### src/rtl/ram_port_arbiter_pkg.sv
// Shared types and helpers for the RAM port arbiter: default widths, request record and
// one-hot to index conversion.
package ram_port_arbiter_pkg;

  localparam int unsigned DefAw    = 4;
  localparam int unsigned DefDw    = 8;
  localparam int unsigned MaxPorts = 8;

  typedef struct packed {
    logic             we;
    logic [DefAw-1:0] addr;
    logic [DefDw-1:0] wdata;
  } req_t;

  // Index of the set bit; returns 0 for an all-zero vector.
  function automatic logic [2:0] onehot_to_idx(input logic [MaxPorts-1:0] oh);
    logic [2:0] idx;
    idx = '0;
    for (int unsigned i = 0; i < MaxPorts; i++) begin
      if (oh[i]) idx = 3'(i);
    end
    return idx;
  endfunction

endpackage

### src/rtl/ram_port_arbiter_if.sv
// Client request/response lanes plus the single RAM access port, bundled for the arbiter.
interface ram_port_arbiter_if #(
  parameter int unsigned NPORTS = 4,
  parameter int unsigned AW     = ram_port_arbiter_pkg::DefAw,
  parameter int unsigned DW     = ram_port_arbiter_pkg::DefDw
);

  logic [NPORTS-1:0]    req_valid;
  logic [NPORTS-1:0]    req_ready;
  logic [NPORTS-1:0]    req_we;
  logic [NPORTS*AW-1:0] req_addr;
  logic [NPORTS*DW-1:0] req_wdata;
  logic [NPORTS-1:0]    rsp_valid;
  logic [DW-1:0]        rsp_rdata;
  logic                 mem_en;
  logic                 mem_we;
  logic [AW-1:0]        mem_addr;
  logic [DW-1:0]        mem_wdata;
  logic [DW-1:0]        mem_rdata;

  // Clients and the RAM macro side of the bus.
  modport master (
    output req_valid, req_we, req_addr, req_wdata, mem_rdata,
    input  req_ready, rsp_valid, rsp_rdata, mem_en, mem_we, mem_addr, mem_wdata
  );

  modport slave (
    input  req_valid, req_we, req_addr, req_wdata, mem_rdata,
    output req_ready, rsp_valid, rsp_rdata, mem_en, mem_we, mem_addr, mem_wdata
  );

endinterface

### src/rtl/ram_port_arbiter_rr_arbiter.sv
// Round-robin arbiter: priority search from a rotating pointer that moves past each winner.
module rr_arbiter #(
  parameter int unsigned NPORTS = 4
) (
  input  logic              clk,
  input  logic              rst_n,
  input  logic [NPORTS-1:0] i_req,
  input  logic              i_advance,
  output logic [NPORTS-1:0] o_grant
);

  localparam int unsigned PtrW = (NPORTS > 1) ? $clog2(NPORTS) : 1;

  logic [PtrW-1:0] r_ptr;
  logic [PtrW-1:0] w_win_idx;
  logic [PtrW:0]   w_sum;
  logic            w_found;

  always_comb begin
    o_grant   = '0;
    w_win_idx = '0;
    w_found   = 1'b0;
    w_sum     = '0;
    for (int unsigned off = 0; off < NPORTS; off++) begin
      w_sum = {1'b0, r_ptr} + (PtrW+1)'(off);
      if (w_sum >= (PtrW+1)'(NPORTS)) w_sum = w_sum - (PtrW+1)'(NPORTS);
      if (!w_found && i_req[w_sum[PtrW-1:0]]) begin
        w_found                     = 1'b1;
        w_win_idx                   = w_sum[PtrW-1:0];
        o_grant[w_sum[PtrW-1:0]]    = 1'b1;
      end
    end
  end

  always_ff @(posedge clk or negedge rst_n) begin
    if (!rst_n) begin
      r_ptr <= '0;
    end else if (i_advance && w_found) begin
      r_ptr <= (w_win_idx == PtrW'(NPORTS - 1)) ? '0 : w_win_idx + PtrW'(1);
    end
  end

endmodule

### src/rtl/ram_port_arbiter.sv
// Serialises client requests round-robin onto one RAM port and routes each read data or
// write acknowledge back to its originator two cycles after acceptance.
module ram_port_arbiter
  import ram_port_arbiter_pkg::*;
#(
  parameter int unsigned NPORTS = 4,
  parameter int unsigned AW     = DefAw,
  parameter int unsigned DW     = DefDw
) (
  input logic          clk,
  input logic          rst_n,
  ram_port_arbiter_if.slave io_bus
);

  localparam int unsigned PtrW = (NPORTS > 1) ? $clog2(NPORTS) : 1;

  logic [NPORTS-1:0] w_grant;
  logic              w_any;
  logic [PtrW-1:0]   w_sel;
  req_t              w_req;

  logic              r_s1_valid;
  logic [PtrW-1:0]   r_s1_idx;
  logic [NPORTS-1:0] r_rsp_valid;
  logic [DW-1:0]     r_rsp_rdata;

  rr_arbiter #(
    .NPORTS (NPORTS)
  ) u_rr_arbiter (
    .clk       (clk),
    .rst_n     (rst_n),
    .i_req     (io_bus.req_valid),
    .i_advance (w_any),
    .o_grant   (w_grant)
  );

  assign w_any = |w_grant;
  assign w_sel = PtrW'(onehot_to_idx(MaxPorts'(w_grant)));

  always_comb begin
    w_req = '0;
    if (w_any) begin
      w_req.we    = io_bus.req_we[w_sel];
      w_req.addr  = io_bus.req_addr[w_sel*AW +: AW];
      w_req.wdata = io_bus.req_wdata[w_sel*DW +: DW];
    end
  end

  // Ready is the grant itself: a granted request is always accepted in the same cycle.
  assign io_bus.req_ready = w_grant;
  assign io_bus.mem_en    = w_any;
  assign io_bus.mem_we    = w_req.we;
  assign io_bus.mem_addr  = w_req.addr;
  assign io_bus.mem_wdata = w_req.wdata;

  always_ff @(posedge clk or negedge rst_n) begin
    if (!rst_n) begin
      r_s1_valid  <= 1'b0;
      r_s1_idx    <= '0;
      r_rsp_valid <= '0;
      r_rsp_rdata <= '0;
    end else begin
      r_s1_valid  <= w_any;
      r_s1_idx    <= w_sel;
      r_rsp_valid <= '0;
      if (r_s1_valid) begin
        r_rsp_valid[r_s1_idx] <= 1'b1;
        r_rsp_rdata           <= io_bus.mem_rdata;
      end
    end
  end

  assign io_bus.rsp_valid = r_rsp_valid;
  assign io_bus.rsp_rdata = r_rsp_rdata;

endmodule

### src/flat_wrapper.sv
// flat-port wrapper written by rule: the top's interface ports become plain ports
module ram_port_arbiter_flat import ram_port_arbiter_pkg::*;
#(
  parameter int unsigned NPORTS = 4,
  parameter int unsigned AW     = DefAw,
  parameter int unsigned DW     = DefDw
)
  (clk, rst_n, io_bus_req_valid, io_bus_req_we, io_bus_req_addr, io_bus_req_wdata, io_bus_mem_rdata, io_bus_req_ready, io_bus_rsp_valid, io_bus_rsp_rdata, io_bus_mem_en, io_bus_mem_we, io_bus_mem_addr, io_bus_mem_wdata);
  ram_port_arbiter_if #(.NPORTS(NPORTS), .AW(AW), .DW(DW)) io_bus_i ();
  input logic clk;
  input logic rst_n;
  input wire logic [$bits(io_bus_i.req_valid)-1:0] io_bus_req_valid;
  input wire logic [$bits(io_bus_i.req_we)-1:0] io_bus_req_we;
  input wire logic [$bits(io_bus_i.req_addr)-1:0] io_bus_req_addr;
  input wire logic [$bits(io_bus_i.req_wdata)-1:0] io_bus_req_wdata;
  input wire logic [$bits(io_bus_i.mem_rdata)-1:0] io_bus_mem_rdata;
  output wire logic [$bits(io_bus_i.req_ready)-1:0] io_bus_req_ready;
  output wire logic [$bits(io_bus_i.rsp_valid)-1:0] io_bus_rsp_valid;
  output wire logic [$bits(io_bus_i.rsp_rdata)-1:0] io_bus_rsp_rdata;
  output wire logic [$bits(io_bus_i.mem_en)-1:0] io_bus_mem_en;
  output wire logic [$bits(io_bus_i.mem_we)-1:0] io_bus_mem_we;
  output wire logic [$bits(io_bus_i.mem_addr)-1:0] io_bus_mem_addr;
  output wire logic [$bits(io_bus_i.mem_wdata)-1:0] io_bus_mem_wdata;
  assign io_bus_i.req_valid = io_bus_req_valid;
  assign io_bus_i.req_we = io_bus_req_we;
  assign io_bus_i.req_addr = io_bus_req_addr;
  assign io_bus_i.req_wdata = io_bus_req_wdata;
  assign io_bus_i.mem_rdata = io_bus_mem_rdata;
  assign io_bus_req_ready = io_bus_i.req_ready;
  assign io_bus_rsp_valid = io_bus_i.rsp_valid;
  assign io_bus_rsp_rdata = io_bus_i.rsp_rdata;
  assign io_bus_mem_en = io_bus_i.mem_en;
  assign io_bus_mem_we = io_bus_i.mem_we;
  assign io_bus_mem_addr = io_bus_i.mem_addr;
  assign io_bus_mem_wdata = io_bus_i.mem_wdata;
  ram_port_arbiter #(.NPORTS(NPORTS), .AW(AW), .DW(DW)) u_core (.clk(clk), .rst_n(rst_n), .io_bus(io_bus_i));
endmodule
### config.mk
export PLATFORM = asap7
export DESIGN_NAME = ram_port_arbiter_flat
export DESIGN_NICKNAME = d
export VERILOG_FILES = /design/src/rtl/ram_port_arbiter_pkg.sv /design/src/rtl/ram_port_arbiter_if.sv /design/src/rtl/ram_port_arbiter_rr_arbiter.sv /design/src/rtl/ram_port_arbiter.sv /design/src/flat_wrapper.sv
export SDC_FILE = /design/constraint.sdc
export NUM_CORES = 1
export LEC_CHECK = 0
export BUFFER_PORTS_ARGS = -buffer_cell BUFx3_ASAP7_75t_R
export CORE_UTILIZATION = 41
export CORNER = TC
export DETAILED_ROUTE_END_ITERATION = 7
export PLACE_DENSITY = 0.71
export SLEW_MARGIN = 10
export SYNTH_ARGS = -nofsm -noshare
export SYNTH_HDL_FRONTEND = slang
export SYNTH_SLANG_ARGS = --single-unit
### constraint.sdc
# times in ps, capacitances in fF
create_clock -name clk -period 310 [get_ports clk]
set_input_delay 15.5 -clock clk [delete_from_list [all_inputs] [get_ports clk]]
set_output_delay 15.5 -clock clk [all_outputs]
set_load 0.5 [all_outputs]
== Word level (Yosys, flattened, before mapping) ==
Index checks and enable logic that the tools add are counted.

* Bits in registers: 17
* Bits in read-only memories: 0
* Memories: 0
* RAM bits: 0
* Bits in latches: 0
* Input port bits: 66
* Output and inout bits: 30

* Eq/ne operators: 1
* Multipliers: 0
* $lt $le $gt $ge: 15
* Add/sub/neg operators: 8
* Shifts and indexed selects: 2
* Reductions and logical operators: 13
* Bitwise operators: 3
* Multiplexer cells: 42
* Divide/modulo/power cells: 0

{| class="wikitable"
|+ Operator list
! cell !! count
|-
| indexed part select 32 x 6 -> 8 bit || 1
|-
| two-way mux 2 bit || 11
|-
| two-way mux 4 bit || 5
|-
| < comparator 2 x 3 -> 1 bit (second input constant) || 6
|-
| indexed part select 16 x 5 -> 4 bit || 1
|-
| two-way mux 1 bit || 15
|-
| two-way mux 13 bit || 1
|-
| bitwise OR 4 bit || 3
|-
| binary-select mux 1 bit (select 2 bit) || 5
|-
| demux 1 bit (select 2 bit) || 5
|-
| >= comparator 2 x 1 -> 1 bit (second input constant) || 5
|-
| >= comparator 3 bit (second input constant) || 3
|-
| logical AND 1 bit || 9
|-
| subtractor 2 x 1 -> 2 bit (second input constant) || 4
|-
| adder 2 x 2 -> 3 bit (second input constant) || 2
|-
| OR reduction 4 bit || 1
|-
| adder 2 x 1 -> 3 bit (second input constant) || 1
|-
| >= comparator 2 x 3 -> 1 bit (second input constant) || 1
|-
| logical NOT 1 bit || 3
|-
| adder 2 x 1 -> 2 bit (second input constant) || 1
|-
| equality test 2 bit (second input constant) || 1
|}

== Longest topological paths before layout ==
Gate-level depths: netlist of the first run.

* Word-level depth: 20
* Gate-level depth with buffers: 8
* Gate-level depth less buffers: 5

== Modules after synthesis ==
Synthesis of the first run repeated with hierarchy kept, for this count alone.

* Cells, all modules: 169
* Area, all modules: 20.295 sq um

{| class="wikitable"
|+ Modules (own cells, without submodules)
! module !! cells an instance !! area each (sq um) !! seq. area each (sq um) !! times used
|-
| ram_port_arbiter || 132 || 15.892 || 5.686 || 1
|-
| rr_arbiter || 37 || 4.403 || 0.758 || 1
|}

== Worst setup path after synthesis of the first run ==
Ideal clock, no wire load.

* Kind: register to output
* From: register u_core.u_rr_arbiter.r_ptr[1]
* To: output port io_bus_mem_addr[0]
* Setup slack: 39.2 ps
* Stages on the path, launching flop included: 7
* Required time: 294.5 ps
* Arrival time: 255.3 ps
* Cells stage by stage: DFFASRHQNx1 -> BUFx3 -> OA211x2 -> OAI21x1 -> BUFx2 -> AND3x1 -> AO221x1

* Cells in the longest elaborated chain, start to end: 19

{| class="wikitable"
|+ Ends and longest elaborated chain
! item !! line !! text
|-
| start: declaration || ram_port_arbiter_rr_arbiter.sv:14 || <nowiki>logic [PtrW-1:0] r_ptr;</nowiki>
|-
| start signal: assignment || ram_port_arbiter_rr_arbiter.sv:39 || <nowiki>r_ptr <= (w_win_idx == PtrW'(NPORTS - 1)) ? '0 : w_win_idx + PtrW'(1);</nowiki>
|-
| parallel branches: the longest is 13 deep, another holds adder 2 x 1 -> 3 bit || -- ||
|-
| two-way mux 4 bit (*) || ram_port_arbiter_rr_arbiter.sv:27 || <nowiki>if (!w_found && i_req[w_sum[PtrW-1:0]]) begin</nowiki>
|-
| two-way mux 1 bit || ram_port_arbiter_pkg.sv:20 || <nowiki>if (oh[i]) idx = 3'(i);</nowiki>
|-
| two-way mux 2 bit (2 in series) || ram_port_arbiter_pkg.sv:20 ||
|-
| indexed part select 16 x 5 -> 4 bit || ram_port_arbiter.sv:44 || <nowiki>w_req.addr = io_bus.req_addr[w_sel*AW +: AW];</nowiki>
|-
| two-way mux 13 bit (*) || ram_port_arbiter.sv:42 || <nowiki>if (w_any) begin</nowiki>
|-
| end: declaration || flat_wrapper.sv:22 || <nowiki>output wire logic [$bits(io_bus_i.mem_addr)-1:0] io_bus_mem_addr;</nowiki>
|}

Every way passes the cells marked *. The select of a mux whose other input is x is not followed.

== Worst setup path after layout of the first run ==
* From: register u_core.u_rr_arbiter.r_ptr[1]
* To: output port io_bus_mem_wdata[5]

* Cells in the longest elaborated chain, start to end: 19

{| class="wikitable"
|+ Ends and longest elaborated chain
! item !! line !! text
|-
| parallel branches: the longest is 13 deep, another holds adder 2 x 1 -> 3 bit || -- ||
|-
| two-way mux 4 bit (*) || ram_port_arbiter_rr_arbiter.sv:27 ||
|-
| two-way mux 1 bit || ram_port_arbiter_pkg.sv:20 ||
|-
| two-way mux 2 bit (2 in series) || ram_port_arbiter_pkg.sv:20 ||
|-
| indexed part select 32 x 6 -> 8 bit || ram_port_arbiter.sv:45 || <nowiki>w_req.wdata = io_bus.req_wdata[w_sel*DW +: DW];</nowiki>
|-
| two-way mux 13 bit (*) || ram_port_arbiter.sv:42 ||
|-
| end: declaration || flat_wrapper.sv:23 || <nowiki>output wire logic [$bits(io_bus_i.mem_wdata)-1:0] io_bus_mem_wdata;</nowiki>
|}

Marked as above.

==> impl_metrics.yaml, run 1 <==
run_status:
  status: "complete, but fails checks"
  violations: "negative setup slack"
timing:
  period_needed_ps: 342
  rsz0062_at_grt: "true"
  maxSlewViolCount: 0
  slew_headroom: 0.709
  setup_violations: 13
  max_freq_ghz: 2.92
  max_slew.worst_pin.slew_ps: 93.1
  holdWs_ps: 3.50
  min_period_over_period: 1.10
  skew_ps: 5.32
  fin_ws_ps: -31.9
  hold_viol: 0
critical_path:
  crit_path_start_kind: "register"
  crit_path_end_kind: "output port"
  critPathRequiredTime_ps: 295
  path_class: "register to output port"
  worst-path-max-fanout: 14
  arrival_ps: 326
pwr:
  powerDensity_mw_per_mm2: 9600
  ir_worst_vdd_mv: 2.67
  power_mw: 0.313
  cellLeakagePower_nw: 25.6
routing:
  drt_pass1_iterations: 3
  wire_per_inst_um: 1.74
  via_per_inst: 6.36
  wl_um: 612
  drc: 0
  drt-initial-drc-count: 52
  drtAntennaViolNets: 0
  routed-wl-m4_um: 72
  route.m3.wl_um: 272
  dr_total_vias: 2240
  wl_m2_um: 198
global_routing:
  track_usage: 0.0857
  grt_pass1_vias: 2190
  grt_overflow: 0
  grt_pass1_wl_um: 972
  grt_max_degree: 31
die:
  dieArea_um2: 85.5
  start_util: 0.427
  core_um2: 50.4
  core.rowCount: 26
  ios: 96
  chipHeight_um: 9.25
  fp.dieW_um: 9.25
clocking:
  clockBufferDepth: 2
  clkSinkCount: 17
  cts_buffers: 3
  clk_latency_ps: 45
  clk_pin_slew_ps: 33
  root_buffer: "BUFx2"
  cts_tree: "built"
  cts.htree.levels: 1
finish:
  layout.nets: 367
  drive_gt1_frac: 0.517
  register_area_um2: 6.44
  final_common_cell: "BUFx3"
  antenna_cells: 0
  fillers: 300
  multi_input_area_um2: 12.0
  area_delta_synth_final_pct: 51.4
  mostFrequentLayoutCells: "BUFx3, INVx1, AND2x2, BUFx2"
place:
  dpl.hpwl_um: 457
  place_congestion: 0.521
  port_buffers: 95
logic_synthesis:
  synthCells: 181
  async_flop_share: 1.00
  synthFlopType: "DFFASRHQNx1"
  ys_seq_area_frac: 0.299
  synth_warnings: 1
  synth_cell_type_count: 23
  netlist_area_um2: 21.5
  synth-seq-cells: 17
  avgSynthCellArea_um2: 0.119
worst_hold_path:
  hp-class: "primary input to register"
run:
  maxCapViolCount: 0
report_power, final:
| part | switching, mW | internal, mW | total [mW] |
|---|---|---|---|
| sequential | 0.00835 | 0.0663 | 0.0746 |
| combinational | 0.0790 | 0.115 | 0.194 |
| clock | 0.0207 | 0.0235 | 0.0442 |
metrics by stage:
stage | instances | utilization | instance area [µm²] | TNS [ps] | setup WS (ps)
finish | 352 | 0.647 | 32.6 | -392 | -31.9
global route | 352 | 0.647 | 32.6 | -548 | -44.6
CTS | 348 | 0.641 | 32.3 | -398 | -31.7
detailed placement | 327 | 0.606 | 30.6 | 0 | 17.3
global placement | 327 | 0.606 | 30.6 | 0 | 19.0
floorplan | 197 | - | 22.2 | 0 | 39.2
path summary, 6_finish.rpt:
kind | to | slack, ps | cells after the start | from
max | io_bus_mem_wdata[5] | -32 | 7 | u_core.u_rr_arbiter.r_ptr[1]
min | u_core.io_bus.rsp_rdata[1] | 4 | 3 | io_bus_mem_rdata[1]
max reg2reg | u_core.r_s1_idx[1] | 69 | 4 | u_core.u_rr_arbiter.r_ptr[0]
min reg2reg | u_core.io_bus.rsp_valid[0] | 68 | 1 | u_core.r_s1_idx[0]
max in group asynchronous | u_core.io_bus.rsp_valid[1] | 265 | 4 | rst_n
min in group asynchronous | u_core.io_bus.rsp_rdata[4] | 15 | 4 | rst_n
critical path: stages, from the launching register on:
cell and delay, ps:
DFFASRHQNx1 77, AND2x4 29, AO21x1 25, AO221x1 39, BUFx6f 26, AO32x1 32, AO221x1 30, BUFx3 19
layer usage:
layer | GRT usage | vias up | share of wire
M3 | 0.157 | 177 | 0.44
M4 | 0.0378 | 56 | 0.12
M2 | 0.168 | 1132 | 0.32
M1 | - | 875 | -
M7 | 0 | - | 0
M6 | 0 | 0 | 0
M5 | 0.0626 | 0 | 0.11
kinds of logic (layout without fill, tap and decap cells):
group	after synthesis	in the layout	synth area share
buffers and inverters	45	148	0.141
AND/OR/NAND/NOR	66	66	0.279
other	1	17	0.00203
AO/OA/AOI/OAI	52	52	0.278
flip-flops	17	17	0.299
final cells by class:
type                       instances  share of cell area
multi-input combinational        118               0.368
tap                               52              0.0465
tie                               17              0.0228
sequential                        17               0.197
inverter                          24              0.0331
timing repair buffer             120               0.319
clock buffer                       4              0.0130
cell usage after synthesis (2+ instances only):
cell | count | area (µm²)
NOR2x1 | 4 | 0.350
DFFASRHQNx1 | 17 | 6.44
BUFx6f | 2 | 0.292
AND3x1 | 17 | 1.49
OA211x2 | 2 | 0.233
BUFx3 | 8 | 0.700
AO221x1 | 15 | 2.19
AO32x1 | 13 | 1.52
OA21x2 | 4 | 0.408
NAND2x1 | 4 | 0.350
AND4x1 | 13 | 1.33
AND2x2 | 22 | 1.92
INVx1 | 23 | 1.01
OR3x1 | 4 | 0.350
BUFx2 | 10 | 0.729
AO21x1 | 16 | 1.40
state kept, by name (all words and copies together) (netlist names):
signal / count
u_core.io_bus.rsp_rdata: 8
u_core.r_s1_valid: 1
u_core.io_bus.rsp_valid: 4
u_core.r_s1_idx: 2
u_core.u_rr_arbiter.r_ptr: 2
what timing repair did:
item	4_1_cts	5_1_grt
gates cloned	1	0
hold endpoints to repair	25	4
resized for setup	3	0
setup buffers	2	0
hold buffers	14	4
setup endpoints to repair	13	13
Note: power is estimated with default switching activity, not from simulation.
==> inputs of run 2 (changes only) <==
--- a/config.mk
+++ b/config.mk
@@ -12,2 +12,3 @@
 export PLACE_DENSITY = 0.71
+export SETUP_SLACK_MARGIN = 20.0
 export SLEW_MARGIN = 10
==> constraint.sdc (replaced) <==
# times in ps, capacitances in fF
create_clock -name clk -period 310 [get_ports clk]
set_input_delay 77.5 -clock clk [delete_from_list [all_inputs] [get_ports clk]]
set_output_delay 77.5 -clock clk [all_outputs]
set_load 0.5 [all_outputs]
==> run 2 against run 1 <==
Effect of this change: the flow still finishes with violations (negative setup slack); design area rose by 2.2%; sequential power down 1%; total power rose by 1.4%; utilization increased by 1.4 points; register-to-register slack lost 2 ps; cell count did not move; routed wire length is 0.33% lower; combinational power grew 9.8%; count of clock-buffer cells in the layout did not move; critical path depth stayed put; fmax down 14%; die area stayed put; critical path type unchanged; critical endpoint is now io_bus_mem_wdata[3]; largest cell class unchanged; largest power group unchanged; highest routed layer unchanged.
==> impl_metrics.yaml, run 2 (synthesized netlist as in run 1, its figures left out) <==
critical_path:
  worst-r2r-cell-count: 5
  crit_buf_inv: 3
  crit_path_cell_trace: "BUFx3 > AO21x1 > AO221x1 > BUFx6f > AO32x1 > AO221x1 > BUFx3"
  path_delay_family: "compound AO/OA/AOI/OAI gates"
  path_class: "register to output port"
  rrSetupSlack_ps: 66
  arrival_ps: 322
  worst-path-max-fanout: 14
  critPathRequiredTime_ps: 233
  slowest_stage: "DFFASRHQNx1"
  crit_path_end_kind: "output port"
  reg2reg_from: "u_core.u_rr_arbiter.r_ptr[1]"
  crit_path_start_kind: "register"
  r2r_end: "u_core.u_rr_arbiter.r_ptr[0]"
  crit_path_max_incr_delay_ps: 78
die:
  ios: 96
  dieArea_um2: 85.5
  start_util: 0.427
  core.rowCount: 26
  core_um2: 50.4
  fp.dieW_um: 9.25
  chipHeight_um: 9.25
finish:
  antenna_cells: 0
  layout.nets: 367
  final_common_cell: "BUFx3"
  fillers: 286
  drive_gt1_frac: 0.523
  largest_reg_flops: 8
  area_delta_synth_final_pct: 54.7
  mostFrequentLayoutCells: "BUFx3, INVx1, AND2x2"
routing:
  drt-initial-drc-count: 41
  wire_per_inst_um: 1.73
  drc: 0
  drt_pass1_iterations: 4
  drtAntennaViolNets: 0
  via_per_inst: 6.28
  wl_um: 610
  dr_total_vias: 2211
timing:
  max_freq_ghz: 2.50
  setup_violations: 15
  max_slew.worst_pin.slew_ps: 79.6
  hold_viol: 0
  maxSlewViolCount: 0
  fin_ws_ps: -89.7
  fin_setup_tns_ps: -1192
  period_needed_ps: 400
  min_period_over_period: 1.29
  slew_headroom: 0.751
  rsz0062_at_grt: "true"
  skew_ps: 3.41
place:
  dpl.hpwl_um: 469
  place_ws_ps: -56.5
  port_buffers: 95
  place_congestion: 0.516
clocking:
  root_buffer: "BUFx2"
  clk_latency_ps: 43
  cts.htree.levels: 1
  clockBufferDepth: 2
  clkSinkCount: 17
  clk_pin_slew_ps: 27
  cts_tree: "built"
  cts_buffers: 3
pwr:
  cellLeakagePower_nw: 27.8
  powerDensity_mw_per_mm2: 9520
  ir_worst_vdd_mv: 2.43
run_status:
  violations: "negative setup slack"
  status: "complete, but fails checks"
global_routing:
  grt_use_m2: 0.174
  grt_max_degree: 18
  grt_overflow: 0
  grtUsagem3: 0.163
  track_usage: 0.0878
  use_m4: 0.0401
  grt_pass1_vias: 2092
  grt_pass1_wl_um: 979
  grt_busiest_layer: "M2"
run:
  maxCapViolCount: 0
worst_hold_path:
  hp-class: "primary input to asynchronous set/reset pin"
[run 2: area by class of cell]
cell class / count / area (µm²) / share of cell area
Timing Repair Buffer: 120 / 11.2 / 0.337
Tie cell: 17 / 0.744 / 0.0223
Inverter: 24 / 1.09 / 0.0328
Sequential cell: 17 / 6.44 / 0.193
Tap cell: 52 / 1.52 / 0.0455
Clock buffer: 4 / 0.292 / 0.00875
Multi-Input combinational cell: 118 / 12.0 / 0.361
[run 2: through the flow]
| stage | instance area, µm² | cells | util | hold WS [ps] | power [mW] |
|---|---|---|---|---|---|
| 2_1_floorplan | 22.5 | 197 | - | 56.3 | 0.201 |
| 3_3_place_gp | 32.1 | 341 | 0.638 | 68.8 | 0.277 |
| 3_5_place_dp | 32.1 | 341 | 0.638 | 70.9 | 0.278 |
| 4_1_cts | 33.3 | 352 | 0.660 | 27.9 | 0.319 |
| 5_1_grt | 33.3 | 352 | 0.661 | 27.8 | 0.330 |
| 6_report | 33.3 | 352 | 0.661 | 28.2 | 0.318 |
[run 2: worst reg2reg max path: stages, from the launching register on]
cell         delay, ps
DFFASRHQNx1         78
INVx1               29
AO21x1              24
AO221x1             36
BUFx3               34
OA21x2              27
[run 2: timing repair]
item | in CTS | in global routing
cloned | 3 | 0
gates resized for setup | 11 | 2
hold buffers | 0 | 0
pin swaps | 5 | 2
setup buffers | 4 | 0
endpoints found under the setup margin | 18 | 18
endpoints found under the hold margin | 0 | 0
[run 2: metal layers]
metal | wire [µm] | part of all wire
M6 | 0 | 0
M2 | 196 | 0.32
M7 | 0 | 0
M4 | 73 | 0.12
M3 | 274 | 0.45
M5 | 65 | 0.11
[run 2: how the worst max path moves through the flow]
stage                     endpoint  cells after the start                         start  slack [ps]
4_1_cts        io_bus_mem_wdata[3]                      7  u_core.u_rr_arbiter.r_ptr[1]         -92
3_5_place_dp   io_bus_mem_wdata[4]                      8           io_bus_req_valid[0]         -56
6_report       io_bus_mem_wdata[3]                      7  u_core.u_rr_arbiter.r_ptr[1]         -90
5_1_grt         io_bus_mem_addr[1]                      7  u_core.u_rr_arbiter.r_ptr[1]        -101
2_1_floorplan   io_bus_mem_addr[1]                      8           io_bus_req_valid[0]         -32
3_3_place_gp   io_bus_mem_wdata[5]                      8           io_bus_req_valid[0]         -54
[run 2: report_power, final]
group          internal [mW]  total (mW)  switching [mW]
combinational          0.129       0.213          0.0835
clock                 0.0131      0.0314          0.0183
sequential            0.0663      0.0735         0.00712
total                  0.209       0.318           0.109
==> inputs of run 3 (changes only) <==
HOLD_SLACK_MARGIN = 12.0   (was not set)
PLACE_DENSITY = 0.73   (was 0.71)
RECOVER_POWER = 50   (was not set)
SYNTH_HIERARCHICAL = 1   (was not set)
SYNTH_MINIMUM_KEEP_SIZE = 0   (was not set)
==> run 3 against run 2 <==
Effect of this change: the run still ends with negative setup slack unresolved; non-clock buffer count up 7; largest cell class unchanged; count of clock-buffer cells in the layout unchanged; critical path depth up 2; sequential cell count unchanged.
==> impl_metrics.yaml, run 3 <==
logic_synthesis:
  synthCells: 169
  synth_top_area_cell: "DFFASRHQNx1"
  synthFlopType: "DFFASRHQNx1"
  netlist_area_um2: 20.3
  yosys-top-cells-area: "DFFASRHQNx1, AND2x2, AO21x1"
  avgSynthCellArea_um2: 0.120
  synth-seq-cells: 17
  synth_most_common_cell: "AND2x2"
  synth_warnings: 34
  ys_seq_area_frac: 0.318
  synthTopCellsByCount: "AND2x2, AO21x1, INVx1"
  async_flop_share: 1.00
  synth_cell_type_count: 29
  yosysTopAreaCellShare: 0.318
finish:
  layout.nets: 373
  antenna_cells: 0
  area_delta_synth_final_pct: 67.3
  largest_reg_flops: 8
  mostFrequentLayoutCells: "BUFx3, AND2x2, AO21x1, INVx1"
  drive_gt1_frac: 0.647
  final_common_cell: "BUFx3"
  post-route-util: 0.722
pwr:
  cellLeakagePower_nw: 30.3
  power_mw: 0.599
  ir_worst_vdd_mv: 3.78
  powerDensity_mw_per_mm2: 17600
critical_path:
  rrSetupSlack_ps: -24
  worst-r2r-cell-count: 11
  path_class: "register to output port"
  crit_path_start_kind: "register"
  arrival_ps: 324
  r2r_end: "u_core/u_rr_arbiter/r_ptr[1]"
  critPathRequiredTime_ps: 233
  crit_path_end_kind: "output port"
  crit_path_end: "io_bus_mem_addr[3]"
  worst-path-max-fanout: 7
  crit_start: "u_core/u_rr_arbiter/r_ptr[1]"
  reg2reg_from: "u_core/u_rr_arbiter/r_ptr[1]"
timing:
  maxSlewViolCount: 0
  fin_ws_ps: -91.3
  rsz0062_at_grt: "true"
  hold_viol: 0
  max_freq_ghz: 2.49
  fin_setup_tns_ps: -1348
  setup_violations: 19
  slew_headroom: 0.760
  period_needed_ps: 401
  skew_ps: 2.95
  min_period_over_period: 1.29
  max_slew.worst_pin.slew_ps: 76.9
die:
  ios: 96
  fp.dieW_um: 9.04
  core.rowCount: 25
  start_util: 0.432
  chipHeight_um: 9.04
  dieArea_um2: 81.6
  core_um2: 47.0
clocking:
  cts_tree: "built"
  cts_buffers: 3
  ctsHoldBuffers: 0
  clk_latency_ps: 43
  cts.htree.levels: 1
  clockBufferDepth: 2
  clk_pin_slew_ps: 27
  root_buffer: "BUFx2"
  clkSinkCount: 17
routing:
  via_per_inst: 5.51
  drt_pass1_iterations: 3
  route.m3.wl_um: 237
  wl_um: 548
  dr_total_vias: 1961
  routed-wl-m4_um: 94
  wire_per_inst_um: 1.54
  wl_m2_um: 174
  drc: 0
  drt-initial-drc-count: 24
  drtAntennaViolNets: 0
global_routing:
  grt_max_degree: 18
  grt_overflow: 0
  grt_pass1_wl_um: 871
  grt_pass1_vias: 2026
  track_usage: 0.0847
run_status:
  violations: "negative setup slack"
  status: "complete, but fails checks"
place:
  place_ws_ps: -69.3
  place_congestion: 0.535
  port_buffers: 95
  dpl.hpwl_um: 447
run:
  maxCapViolCount: 0
worst_hold_path:
  hp-class: "primary input to asynchronous set/reset pin"
-- run 3: cell types whose count changed in the layout (fill, tap and decap cells not counted), sizes merged, moves of 7 or more --
cell | before | now
AND2 | 23 | 36
AO32 | 13 | 0
AND4 | 13 | 0
AO221 | 15 | 1
AO21 | 16 | 30
OA21 | 4 | 14
BUF | 124 | 131
AO22 | 1 | 13
AND3 | 17 | 3
-- run 3: logic make-up (layout without fill, tap and decap cells) --
logic type	Yosys count	after routing	synth area share
AO/OA/AOI/OAI	67	67	0.351
flip-flops	17	17	0.318
other	2	17	0.00431
adder cells (fa/ha/maj)	1	1	0.00718
buffers and inverters	34	154	0.106
AND/OR/NAND/NOR	48	50	0.215
-- run 3: area by class of cell --
type / count / area [µm²]
repair buffers: 127 / 11.9
tie cells: 17 / 0.744
fillers: 243 / 13.1
inverters: 23 / 1.09
flip-flops and latches: 17 / 6.44
well taps: 50 / 1.46
clock buffers: 4 / 0.292
multi-input cells: 118 / 12.1
-- run 3: through the flow --
step	cell area (µm²)	std cells	hold WS (ps)
finish	34.0	356	36.2
global route	34.0	356	37.2
CTS	33.9	355	28.5
detailed placement	31.6	338	71.6
floorplan	21.1	184	56.3
global placement	31.6	338	71.1
-- run 3: routing by layer --
layer,up-vias,track usage,part of all wire
M1,823,-,-
M7,-,0,0
M4,47,0.0682,0.17
M2,951,0.159,0.32
M6,0,0,0
M5,0,0.0316,0.075
M3,140,0.160,0.43
-- run 3: worst min path at each step --
stage,startpoint,to,slack [ps],cells after the start
after floorplan,rst_n,u_core/io_bus.rsp_rdata[0],56,0
after global placement,u_core/r_s1_idx[0],u_core/io_bus.rsp_valid[2],71,1
after detailed placement,u_core/r_s1_idx[0],u_core/io_bus.rsp_valid[0],72,1
after CTS,rst_n,u_core/io_bus.rsp_rdata[6],29,1
after global routing,rst_n,u_core/io_bus.rsp_valid[3],37,1
final,rst_n,u_core/io_bus.rsp_valid[3],36,1
-- run 3: what timing repair did --
| action | 4_1_cts | 5_1_grt |
|---|---|---|
| pin swaps | 10 | 7 |
| gates cloned | 3 | 0 |
| gates resized for setup | 20 | 2 |
| endpoints found under the setup margin | 21 | 21 |
| setup buffers | 10 | 1 |
-- run 3: worst max-delay path, cell delays in order, from the launching register on --
cell and delay [ps]:
DFFASRHQNx1 72, BUFx6f 27, AO21x1 22, AO221x1 32, INVx2 18, BUFx6f 21, NOR2x2 15, AO22x1 30
OA21x2 24, BUFx3 17
-- run 3: report_power, final --
part           total, mW  internal [mW]  leakage (nW)  switching [mW]
Combinational      0.444          0.278          27.1           0.166
Sequential         0.124          0.107          2.91          0.0172
Clock             0.0316         0.0132         0.273          0.0185
Total              0.599          0.398          30.3           0.201
